**config.mk**
```make
export PLATFORM = asap7
export DESIGN_NAME = rx_packet_capture_flat
export DESIGN_NICKNAME = d
export VERILOG_FILES = /design/src/rtl/rx_packet_capture_pkg.sv /design/src/rtl/rx_packet_capture_if.sv /design/src/rtl/rx_payload_ram.sv /design/src/rtl/rx_packet_capture.sv /design/src/flat_wrapper.sv
export SDC_FILE = /design/constraint.sdc
export NUM_CORES = 1
export LEC_CHECK = 0
export BUFFER_PORTS_ARGS = -buffer_cell BUFx3_ASAP7_75t_R
export CORE_MARGIN = 1
export CORE_UTILIZATION = 25
export CORNER = BC
export CTS_CLUSTER_DIAMETER = 50
export CTS_CLUSTER_SIZE = 12
export DETAILED_ROUTE_END_ITERATION = 8
export RECOVER_POWER = 100
export SLEW_MARGIN = 20
export SYNTH_ARGS = -nofsm -noshare
export SYNTH_HDL_FRONTEND = slang
export SYNTH_SLANG_ARGS = --single-unit
```
**constraint.sdc**
```tcl
# times in ps, capacitances in fF
create_clock -name clk -period 580 [get_ports clk]
set_clock_uncertainty 15 [all_clocks]
set_input_delay 58 -clock clk [delete_from_list [all_inputs] [get_ports clk]]
set_output_delay 58 -clock clk [all_outputs]
set_load 5 [all_outputs]
```
**src/rtl/rx_packet_capture_pkg.sv**
```systemverilog
// Shared types and constants for the RX FIFO packet capture block.
package rx_packet_capture_pkg;

  typedef enum logic [2:0] {
    StIdle,
    StPayload,
    StRssi,
    StLqi,
    StReady,
    StDiscard
  } state_e;

  localparam int unsigned CRC_OK_BIT    = 7;
  localparam int unsigned STATUS_BYTES  = 2;
  localparam int unsigned RX_FIFO_DEPTH = 64;

endpackage

```
**src/rtl/rx_packet_capture_if.sv**
```systemverilog
// Byte-stream input and packet-consumer signals of rx_packet_capture.
interface rx_packet_capture_if;

  logic       capture_en;
  logic       new_data;
  logic [7:0] data_in;
  logic       rd_next;
  logic       pkt_ready;
  logic [7:0] pkt_len;
  logic [7:0] byte_out;
  logic [7:0] rssi;
  logic [6:0] lqi;
  logic       pkt_drop;
  logic       overrun;
  logic       busy;

  modport master (
    output capture_en, new_data, data_in, rd_next,
    input  pkt_ready, pkt_len, byte_out, rssi, lqi, pkt_drop, overrun, busy
  );

  modport slave (
    input  capture_en, new_data, data_in, rd_next,
    output pkt_ready, pkt_len, byte_out, rssi, lqi, pkt_drop, overrun, busy
  );

endinterface

```
**src/rtl/rx_payload_ram.sv**
```systemverilog
// Payload register file: one synchronous write port, one asynchronous read port.
module rx_payload_ram #(
  parameter int unsigned DEPTH  = 61,
  parameter int unsigned ADDR_W = 6
) (
  input  logic              clk,
  input  logic              we,
  input  logic [ADDR_W-1:0] waddr,
  input  logic [7:0]        wdata,
  input  logic [ADDR_W-1:0] raddr,
  output logic [7:0]        rdata
);

  logic [7:0] mem [DEPTH];

  always_ff @(posedge clk) begin
    if (we) begin
      mem[waddr] <= wdata;
    end
  end

  assign rdata = mem[raddr];

endmodule

```
**src/rtl/rx_packet_capture.sv**
```systemverilog
// Frames an SPI RX FIFO burst (len, payload, RSSI, LQI/CRC) into a buffered packet
// and hands the payload to the consumer one byte per rd_next.
module rx_packet_capture
  import rx_packet_capture_pkg::*;
#(
  parameter int unsigned MAX_LEN = RX_FIFO_DEPTH - 1 - STATUS_BYTES,
  parameter int unsigned ADDR_W  = 6
) (
  input logic                clk,
  input logic                rst,
  rx_packet_capture_if.slave bus
);

  state_e            state_q;
  logic [7:0]        pkt_len_q;
  logic [7:0]        rssi_q;
  logic [6:0]        lqi_q;
  logic [ADDR_W-1:0] wr_ptr_q;
  logic [ADDR_W-1:0] rd_ptr_q;
  logic              pkt_drop_q;
  logic              overrun_q;

  logic [7:0]        last_idx;
  logic              len_ok;
  logic              ram_we;
  logic [7:0]        ram_rdata;

  assign last_idx = pkt_len_q - 8'd1;
  assign len_ok   = (bus.data_in != 8'd0) && (bus.data_in <= 8'(MAX_LEN));
  assign ram_we   = (state_q == StPayload) && bus.new_data;

  rx_payload_ram #(
    .DEPTH  (MAX_LEN),
    .ADDR_W (ADDR_W)
  ) u_ram (
    .clk   (clk),
    .we    (ram_we),
    .waddr (wr_ptr_q),
    .wdata (bus.data_in),
    .raddr (rd_ptr_q),
    .rdata (ram_rdata)
  );

  always_ff @(posedge clk) begin
    if (rst) begin
      state_q    <= StIdle;
      pkt_len_q  <= 8'd0;
      rssi_q     <= 8'd0;
      lqi_q      <= 7'd0;
      wr_ptr_q   <= '0;
      rd_ptr_q   <= '0;
      pkt_drop_q <= 1'b0;
      overrun_q  <= 1'b0;
    end else begin
      pkt_drop_q <= 1'b0;
      case (state_q)
        StIdle: begin
          if (bus.new_data && bus.capture_en) begin
            if (len_ok) begin
              pkt_len_q <= bus.data_in;
              wr_ptr_q  <= '0;
              state_q   <= StPayload;
            end else begin
              pkt_drop_q <= 1'b1;
              state_q    <= StDiscard;
            end
          end
        end
        StPayload: begin
          // A strobe always wins over a falling capture_en; the abort lands next cycle.
          if (bus.new_data) begin
            wr_ptr_q <= wr_ptr_q + 1'b1;
            if (8'(wr_ptr_q) == last_idx) begin
              state_q <= StRssi;
            end
          end else if (!bus.capture_en) begin
            pkt_drop_q <= 1'b1;
            state_q    <= StIdle;
          end
        end
        StRssi: begin
          if (bus.new_data) begin
            rssi_q  <= bus.data_in;
            state_q <= StLqi;
          end else if (!bus.capture_en) begin
            pkt_drop_q <= 1'b1;
            state_q    <= StIdle;
          end
        end
        StLqi: begin
          if (bus.new_data) begin
            lqi_q <= bus.data_in[6:0];
            if (bus.data_in[CRC_OK_BIT]) begin
              rd_ptr_q <= '0;
              state_q  <= StReady;
            end else begin
              pkt_drop_q <= 1'b1;
              state_q    <= StIdle;
            end
          end else if (!bus.capture_en) begin
            pkt_drop_q <= 1'b1;
            state_q    <= StIdle;
          end
        end
        StReady: begin
          if (bus.new_data) begin
            overrun_q <= 1'b1;
          end
          if (bus.rd_next) begin
            rd_ptr_q <= rd_ptr_q + 1'b1;
            if (8'(rd_ptr_q) == last_idx) begin
              state_q <= StIdle;
            end
          end
        end
        StDiscard: begin
          if (!bus.capture_en) begin
            state_q <= StIdle;
          end
        end
        default: state_q <= StIdle;
      endcase
    end
  end

  assign bus.pkt_ready = (state_q == StReady);
  assign bus.busy      = (state_q != StIdle);
  assign bus.pkt_len   = pkt_len_q;
  assign bus.byte_out  = ram_rdata;
  assign bus.rssi      = rssi_q;
  assign bus.lqi       = lqi_q;
  assign bus.pkt_drop  = pkt_drop_q;
  assign bus.overrun   = overrun_q;

endmodule
```
**src/flat_wrapper.sv**
```systemverilog
// flat-port wrapper written by rule: the top's interface ports become plain ports
module rx_packet_capture_flat import rx_packet_capture_pkg::*;
#(
  parameter int unsigned MAX_LEN = RX_FIFO_DEPTH - 1 - STATUS_BYTES,
  parameter int unsigned ADDR_W  = 6
)
  (clk, rst, bus_capture_en, bus_new_data, bus_data_in, bus_rd_next, bus_pkt_ready, bus_pkt_len, bus_byte_out, bus_rssi, bus_lqi, bus_pkt_drop, bus_overrun, bus_busy);
  rx_packet_capture_if bus_i ();
  input logic clk;
  input logic rst;
  input wire logic [$bits(bus_i.capture_en)-1:0] bus_capture_en;
  input wire logic [$bits(bus_i.new_data)-1:0] bus_new_data;
  input wire logic [$bits(bus_i.data_in)-1:0] bus_data_in;
  input wire logic [$bits(bus_i.rd_next)-1:0] bus_rd_next;
  output wire logic [$bits(bus_i.pkt_ready)-1:0] bus_pkt_ready;
  output wire logic [$bits(bus_i.pkt_len)-1:0] bus_pkt_len;
  output wire logic [$bits(bus_i.byte_out)-1:0] bus_byte_out;
  output wire logic [$bits(bus_i.rssi)-1:0] bus_rssi;
  output wire logic [$bits(bus_i.lqi)-1:0] bus_lqi;
  output wire logic [$bits(bus_i.pkt_drop)-1:0] bus_pkt_drop;
  output wire logic [$bits(bus_i.overrun)-1:0] bus_overrun;
  output wire logic [$bits(bus_i.busy)-1:0] bus_busy;
  assign bus_i.capture_en = bus_capture_en;
  assign bus_i.new_data = bus_new_data;
  assign bus_i.data_in = bus_data_in;
  assign bus_i.rd_next = bus_rd_next;
  assign bus_pkt_ready = bus_i.pkt_ready;
  assign bus_pkt_len = bus_i.pkt_len;
  assign bus_byte_out = bus_i.byte_out;
  assign bus_rssi = bus_i.rssi;
  assign bus_lqi = bus_i.lqi;
  assign bus_pkt_drop = bus_i.pkt_drop;
  assign bus_overrun = bus_i.overrun;
  assign bus_busy = bus_i.busy;
  rx_packet_capture #(.MAX_LEN(MAX_LEN), .ADDR_W(ADDR_W)) u_core (.clk(clk), .rst(rst), .bus(bus_i));
endmodule
```
==> flow_metrics.tcl, run 1 <==
set metrics [dict create \
    setup_viol 0 \
    outcome "completed" \
    cts_resized 0 \
    final_hold_viol_count 0 \
    timing.fmax_mhz 1920 \
    worstMarginPinSlew_ps 304 \
    wirelength_um 8970 \
    synth_most_common_cell "DFFHQNx1" \
    synth-warning-count 1 \
    first_iter_violations 760 \
    die-area_mm2 0.00168 \
    syn_nets 3080 \
    area_delta_synth_final_pct 3.35 \
    slew_viol_final 0 \
    clock_sinks 534 \
    leakage_nw 286 \
    first_global_vias 22833 \
    power_mw 3.47 \
    rsz0062_at_grt "no" \
    crit_path_end_kind "output pin" \
    max-slew-margin-rel_pct 4.85 \
    routed_via_density 7.92 \
    synth.area.top_cells "DFFHQNx1 (41%), AO21x1 (10%), NAND2x1 (10%)" \
    first_pass_iters 4 \
    htree_levels 2 \
    ys_seq_area_share_pct 40.9 \
    synth_top_area_share_pct 40.9 \
    fin_nets 2957 \
    core_mm2 0.00152 \
    grt_pass1_wl_um 13300 \
    antenna_cells 0 \
    fin_crit_sh_pct 90.0 \
    power_density_mw_per_mm2 8830 \
    netlist-cell-type-count 42 \
    placement.io_buffers 47 \
    syn_area_um2 381 \
    fin_cells 3315 \
    gp_congestion 0.552 \
    drc_errors 0 \
    clock_latency_ps 79 \
    synth_commonest_cells "DFFHQNx1 (534), AO21x1 (445), NAND2x1 (441)" \
    ys_async_sr_fraction_pct 0 \
    crit_arrival_ps 449 \
    ir_drop_mv 3.35 \
    critPathKind "flip-flop to output pin" \
    hpwl_um 5370 \
    vias 26258 \
    cpMaxStageDelayCell "DFFHQNx2" \
    clockBufferDepth 3 \
    crit_chain "BUFx2 -> NAND2x1 -> OA211x2 -> OR3x1 -> OA211x2 -> OR3x1 -> AO221x1 -> BUFx2" \
    critPathBufInv 2 \
    start_kind "flip-flop" \
    drive_above_1_share_pct 27.5 \
    die_h_um 41.0 \
    grt_max_degree 70 \
    finalInstanceArea_um2 394 \
    cts_tree "done" \
    numCtsBuffers 50 \
    avgSynthCellArea_um2 0.124 \
    ioPinCount 48 \
    hold_class "input port to flip-flop" \
    yosysTopAreaCell "DFFHQNx1" \
    worstPathMaxFanout 56 \
    clk_pin_slew_ps 12 \
    required_ps 507 \
    grt_usage_pct 6.26 \
    wl_per_cell_um 2.71 \
    initial_core_util_pct 25.1 \
    synth-main-ff-cell "DFFHQNx1" \
    crit_family "flip-flops" \
    synth_seq_cells 534 \
    synth_cells 3067 \
    max_cap_viol_count 0 \
    tns_ps 0 \
    ant_nets 0 \
    rows 144 \
    holdWs_ps 6.52 \
    grt_overflow 0 \
    die_w_um 41.0 \
    clockRootBuffer "BUFx8" \
    placed_area_um2 376 \
    fin_crit_ps 522 \
    dp_cells 3240 \
    max_stage_delay_ps 117 \
]
-- cell type report --
cell class	count	area, um2
Clock buffer	59	16.2
Clock inverter	3	0.860
Fill cell	6424	1120
Inverter	291	12.8
Multi-Input combinational cell	1967	188
Sequential cell	534	156
Tap cell	361	10.5
Timing Repair Buffer	100	9.23
-- report_power, final --
part | internal [mW] | total, mW | switching [mW]
clock network | 0.792 | 1.35 | 0.556
logic | 0.330 | 0.652 | 0.322
registers | 1.44 | 1.47 | 0.0326
-- worst register-to-register path, delay by kind of cell (launching register included) --
family / cells / stage delay (ps)
AOI/OAI and AO/OA: 1 / 19
buffers and inverters: 1 / 20
DFF: 1 / 73
and+or+nand+nor: 4 / 316
-- through the flow --
step	utilization [%]	setup slack, ps
global route	26.0	42.6
floorplan	-	292
detailed placement	24.8	178
global placement	24.8	179
finish	26.0	58.0
CTS	26.0	87.4
-- layer usage --
layer	up-vias	track usage [%]	wire (um)
M4	94	1.35	814
M5	0	0.841	113
M1	10052	-	-
M7	-	0	0
M6	0	0	0
M3	1379	11.9	4130
M2	14733	16.4	3910
-- kinds of logic (layout without fill, tap and decap cells) --
kind of cell           Yosys count  after routing  share of synthesized area, %
AND/OR/NAND/NOR                885            885                          20.9
XOR/XNOR                        12             12                         0.505
flip-flops                     534            534                          40.9
buffers and inverters          566            453                          9.48
AO/OA/AOI/OAI                 1070           1070                          28.2
-- what timing repair did --
action	CTS	global route
hold endpoints to repair	19	0
hold buffers	10	0
setup buffers	0	0
-- worst paths after layout --
kind	start	endpoint	slack, ps	depth (start not counted)
setup reg to reg	u_core.state_q[0]	u_core.u_ram.mem[52][7]	122	6
hold reg to reg	u_core.u_ram.mem[20][2]	u_core.u_ram.mem[20][2]	30	2
setup / recovery	flip-flop	bus_byte_out[1]	58	8
hold / removal	bus_data_in[3]	u_core.u_ram.mem[5][3]	7	2
-- layout by cell type (no fill, tap or decap), types with 4 or more instances in the layout --
master    instances
DFFHQNx1        532
OR3x1            87
AOI21x1           9
OA211x2         258
AO221x1           8
NAND2x1         447
OA21x2          340
NAND3x1           5
AND3x1          132
BUFx16f          49
AND4x1            8
INVx1           288
AND2x2           28
NOR2x1          147
BUFx3            37
XOR2x2            4
BUFx6f            9
OR4x1            17
XNOR2x2           8
BUFx8             5
AO21x1          445
OR5x1             6
BUFx2            59
-- sequential cells by signal, summed over array words and instances, names as in the netlist, named ones only --
| name | count |
|---|---|
| u_core.u_ram.mem | 488 |
| u_core.bus.pkt_len | 8 |
| u_core.bus.rssi | 8 |
| u_core.wr_ptr_q | 6 |
| u_core.bus.pkt_drop | 1 |
| u_core.state_q | 3 |
| u_core.bus.lqi | 7 |
| u_core.bus.overrun | 1 |
| u_core.rd_ptr_q | 6 |
Power figures use the tool's default switching activity.
==> run 2: changes to the inputs <==
==> constraint.sdc (replaced) <==
# times in ps, capacitances in fF
create_clock -name clk -period 490 [get_ports clk]
set_clock_uncertainty 15 [all_clocks]
set_input_delay 49 -clock clk [delete_from_list [all_inputs] [get_ports clk]]
set_output_delay 49 -clock clk [all_outputs]
set_load 5 [all_outputs]
==> flow_metrics.tcl, run 2 (synthesis gave the netlist of run 1 again) <==
set metrics [dict create \
    post-route-util_pct 26.0 \
    placement.io_buffers 47 \
    first_global_vias 22794 \
    ant_nets 0 \
    grt_pass1_wl_um 13200 \
    reg2reg_to "u_core.u_ram.mem[48][7]" \
    leakage_nw 286 \
    start_kind "flip-flop" \
    vias 26444 \
    timing.fmax_mhz 2080 \
    critPathKind "flip-flop to output pin" \
    tns_ps 0 \
    ff2ff_path_depth 7 \
    fin_cells 3328 \
    dp_slack_ps 124 \
    antenna_cells 0 \
    hold_class "input port to flip-flop" \
    clock_latency_ps 79 \
    slew_viol_final 0 \
    drive_above_1_share_pct 27.7 \
    wl_m4_um 787 \
    wl_per_cell_um 2.67 \
    gp_congestion 0.545 \
    routed_via_density 7.95 \
    largest_register_ffs 488 \
    max_stage_delay_ps 80 \
    hpwl_um 5300 \
    r2r-start "u_core.state_q[0]" \
    fin_crit_sh_pct 98.1 \
    first_pass_iters 4 \
    cp-endpoint "bus_byte_out[1]" \
    numCtsBuffers 50 \
    worst_slack_ps 9.16 \
    power_density_mw_per_mm2 10500 \
    clock_sinks 534 \
    rows 144 \
    clockBufferDepth 3 \
    initial_core_util_pct 25.1 \
    ir_drop_mv 3.76 \
    outcome "completed" \
    r2r_slack_ps 70 \
    grt_max_degree 92 \
    rsz0062_at_grt "no" \
    max_cap_viol_count 0 \
    cpMaxStageDelayCell "DFFHQNx3" \
    drt-m2-wl_um 3940 \
    cts_resized 0 \
    area_delta_synth_final_pct 3.43 \
    required_ps 426 \
    setup_viol 0 \
    holdWs_ps 5.10 \
    fin_crit_ps 481 \
    fin_nets 2968 \
    ioPinCount 48 \
    clk_pin_slew_ps 12 \
    core_mm2 0.00152 \
    final_common_cell "DFFHQNx1" \
    die_h_um 41.0 \
    crit_path_end_kind "output pin" \
    cts_tree "done" \
    dp_cells 3245 \
    drc_errors 0 \
    crit_chain "BUFx5 -> OA211x2 -> OR3x1 -> AO21x1 -> AND3x1 -> AO221x1 -> BUFx3" \
    first_iter_violations 567 \
    grt_overflow 0 \
    max-slew-margin-rel_pct 25.5 \
    layout_common_cells "DFFHQNx1 (532), NAND2x1 (447), AO21x1 (445)" \
    die_w_um 41.0 \
    htree_levels 2 \
    top_register "u_core.u_ram.mem" \
    clockRootBuffer "BUFx8" \
    worstMarginPinSlew_ps 238 \
    die-area_mm2 0.00168 \
    nFillCells 6424 \
    crit_arrival_ps 417 \
    wirelength_um 8880 \
    route.m3.wl_um 4040 \
    final_hold_viol_count 0 \
    worstPathMaxFanout 58 \
    grt_usage_pct 6.20 \
]
-- run 2: worst min path at each step --
stage                              endpoint  cells past startpoint                    start
floorplan           u_core.u_ram.mem[10][0]                      2  u_core.u_ram.mem[10][0]
global placement    u_core.u_ram.mem[27][6]                      2  u_core.u_ram.mem[27][6]
detailed placement  u_core.u_ram.mem[19][4]                      2  u_core.u_ram.mem[19][4]
CTS                 u_core.u_ram.mem[29][4]                      3           bus_data_in[4]
global route          u_core.bus.pkt_len[1]                      3           bus_data_in[1]
finish                u_core.bus.pkt_len[1]                      3           bus_data_in[1]
-- run 2: layout make-up --
class,count,area (um2),share of cell area (%)
clock inverter,1,0.102,0.0259
tap,361,10.5,2.67
inverter,291,12.8,3.25
multi-input combinational,1967,188,47.7
sequential,534,156,39.5
clock buffer,63,17.0,4.32
timing repair buffer,111,9.65,2.45
-- run 2: report_power, final --
part           switching, mW  internal [mW]  total (mW)
combinational          0.384          0.400       0.784
sequential            0.0335           1.71        1.74
clock                  0.653          0.969        1.62
-- run 2: worst max-delay path: cells and delay by family, from the launching register on --
family,cells,cell delay [ps]
compound gates,3,95
buf+inv,2,68
flops,1,80
simple gates,2,38
-- run 2: what timing repair did --
action,in CTS,in global routing
setup buffers,0,0
endpoints found under the hold margin,95,0
hold buffers,19,0
-- run 2: per-stage QoR --
step / instance area (um2) / total power [mW]
2_1_floorplan: 381 / 2.45
3_3_place_gp: 377 / 2.57
3_5_place_dp: 377 / 2.57
4_1_cts: 395 / 4.16
5_1_grt: 394 / 4.25
6_report: 394 / 4.15
-- run 2: per-layer routing --
| metal | share of wire (%) | GRT usage [%] |
|---|---|---|
| M2 | 44 | 16.3 |
| M3 | 45 | 11.7 |
| M4 | 8.9 | 1.38 |
| M5 | 1.3 | 0.853 |
| M6 | 0 | 0 |
| M7 | 0 | 0 |
==> run 3: changes to the inputs <==
--- a/config.mk
+++ b/config.mk
@@ -6,12 +6,15 @@
 export NUM_CORES = 1
 export LEC_CHECK = 0
 export BUFFER_PORTS_ARGS = -buffer_cell BUFx3_ASAP7_75t_R
+export CELL_PAD_IN_SITES_DETAIL_PLACEMENT = 1
+export CELL_PAD_IN_SITES_GLOBAL_PLACEMENT = 1
 export CORE_MARGIN = 1
 export CORE_UTILIZATION = 25
 export CORNER = BC
 export CTS_CLUSTER_DIAMETER = 50
 export CTS_CLUSTER_SIZE = 12
 export DETAILED_ROUTE_END_ITERATION = 8
+export PLACE_DENSITY_LB_ADDON = 0.1
 export RECOVER_POWER = 100
 export SLEW_MARGIN = 20
 export SYNTH_ARGS = -nofsm -noshare
==> flow_metrics.tcl, run 3 (synthesis gave the netlist of run 1 again) <==
set metrics [dict create \
    outcome "completed" \
    drive_above_1_share_pct 28.4 \
    wirelength_um 11300 \
    area_delta_synth_final_pct 3.87 \
    crit_path_end_kind "output pin" \
    drc_errors 0 \
    clock_latency_ps 80 \
    power_mw 4.15 \
    hpwl_um 7040 \
    largest_register_ffs 488 \
    ioPinCount 48 \
    die_h_um 41.0 \
    grt_max_degree 84 \
    grt_pass1_wl_um 16000 \
    crit_family "compound AO/OA/AOI/OAI gates" \
    multiInputGateArea_um2 188 \
    clockBufferDepth 3 \
    required_ps 426 \
    worstPathMaxFanout 52 \
    crit_arrival_ps 404 \
    fin_crit_sh_pct 95.5 \
    gp_congestion 0.541 \
    timing.fmax_mhz 2140 \
    slew_viol_final 0 \
    cpMaxStageDelayCell "DFFHQNx3" \
    grt_overflow 0 \
    vias 26680 \
    worstMarginPinSlew_ps 230 \
    numCtsBuffers 50 \
    p_seq_share_pct 41.9 \
    crit_chain "BUFx6f -> OA211x2 -> OR3x1 -> AO21x1 -> AND3x1 -> AO221x1 -> BUFx3" \
    first_pass_iters 4 \
    dp_cells 3261 \
    ant_nets 0 \
    fin_cells 3353 \
    seq_area_um2 156 \
    final_hold_viol_count 0 \
    finalInstanceArea_um2 396 \
    die_w_um 41.0 \
    cts_tree "done" \
    setup_viol 0 \
    cts_resized 0 \
    ir_drop_mv 2.82 \
    pwr-share-comb_pct 19.3 \
    htree_levels 2 \
    antenna_cells 0 \
    critPathKind "flip-flop to output pin" \
    start_kind "flip-flop" \
    first_iter_violations 517 \
    rows 144 \
    power_density_mw_per_mm2 10500 \
    initial_core_util_pct 25.1 \
    wl_per_cell_um 3.36 \
    intPower_mw 3.04 \
    routed_via_density 7.96 \
    clockRootBuffer "BUFx8" \
    swShare_pct 26.7 \
    clk_pin_slew_ps 11 \
    final_common_cell "DFFHQNx1" \
    first_global_vias 24761 \
    layout_common_cells "DFFHQNx1 (532), NAND2x1 (447), AO21x1 (445)" \
    leakage_nw 288 \
    fin_nets 2994 \
    tns_ps 0 \
    rsz0062_at_grt "no" \
    placement.io_buffers 47 \
    clock_sinks 534 \
    max_stage_delay_ps 85 \
    post-route-util_pct 26.1 \
    placed_area_um2 378 \
    die-area_mm2 0.00168 \
    clkPwrFrac_pct 38.8 \
    nFillCells 7614 \
    grt_usage_pct 7.91 \
    max-slew-margin-rel_pct 28.1 \
    power_switching_mw 1.11 \
    hold_class "input port to flip-flop" \
    core_mm2 0.00152 \
    critPathBufInv 2 \
    fin_crit_ps 468 \
    max_cap_viol_count 0 \
    top_register "u_core.u_ram.mem" \
]
==> run 3: path summary, 6_finish.rpt <==
path / start / end / slack, ps / cells after the start
min: rst / u_core.wr_ptr_q[0] / 12 / 5
max reg2reg: u_core.state_q[0] / u_core.u_ram.mem[53][7] / 58 / 6
max: flip-flop / bus_byte_out[6] / 22 / 7
min reg2reg: u_core.u_ram.mem[19][0] / u_core.u_ram.mem[19][0] / 30 / 2
==> run 3: what timing repair did <==
item / 4_1_cts / 5_1_grt
hold buffers: 29 / 0
hold endpoints to repair: 107 / 0
setup buffers: 0 / 0
==> run 3: power groups by stage <==
stage	Combinational [mW]	Clock (mW)	Sequential, mW
2_1_floorplan	0.676	0	1.77
4_1_cts	0.818	1.64	1.74
3_3_place_gp	0.808	0	1.79
6_report	0.800	1.61	1.74
3_5_place_dp	0.808	0	1.79
5_1_grt	0.841	1.69	1.74
==> run 3: through the flow <==
stage,setup WS (ps),hold WS (ps)
after global routing,5.94,6.98
after global placement,113,29.6
after detailed placement,112,29.6
after floorplan,211,28.6
after CTS,23.3,0.0251
final,22.3,12.1
==> run 3: cell type report <==
class | instances | share of cell area (%)
inverter | 291 | 3.24
clock buffer | 61 | 4.14
timing repair buffer | 137 | 2.95
multi-input combinational | 1967 | 47.6
sequential | 534 | 39.4
tap | 361 | 2.66
clock inverter | 2 | 0.0627
==> run 3: worst reg2reg max path: stages, from the launching register on <==
cell and delay (ps):
DFFHQNx1 75, INVx4 22, AND4x1 50, AND3x1 90
NAND2x1 112, NAND2x1 34, OA21x2 18
==> run 3: metal layers <==
metal	wire (um)	global-route usage (%)
M7	0	0
M6	8	0
M5	163	1.10
M4	456	1.20
M3	5370	16.0
M2	5250	20.0
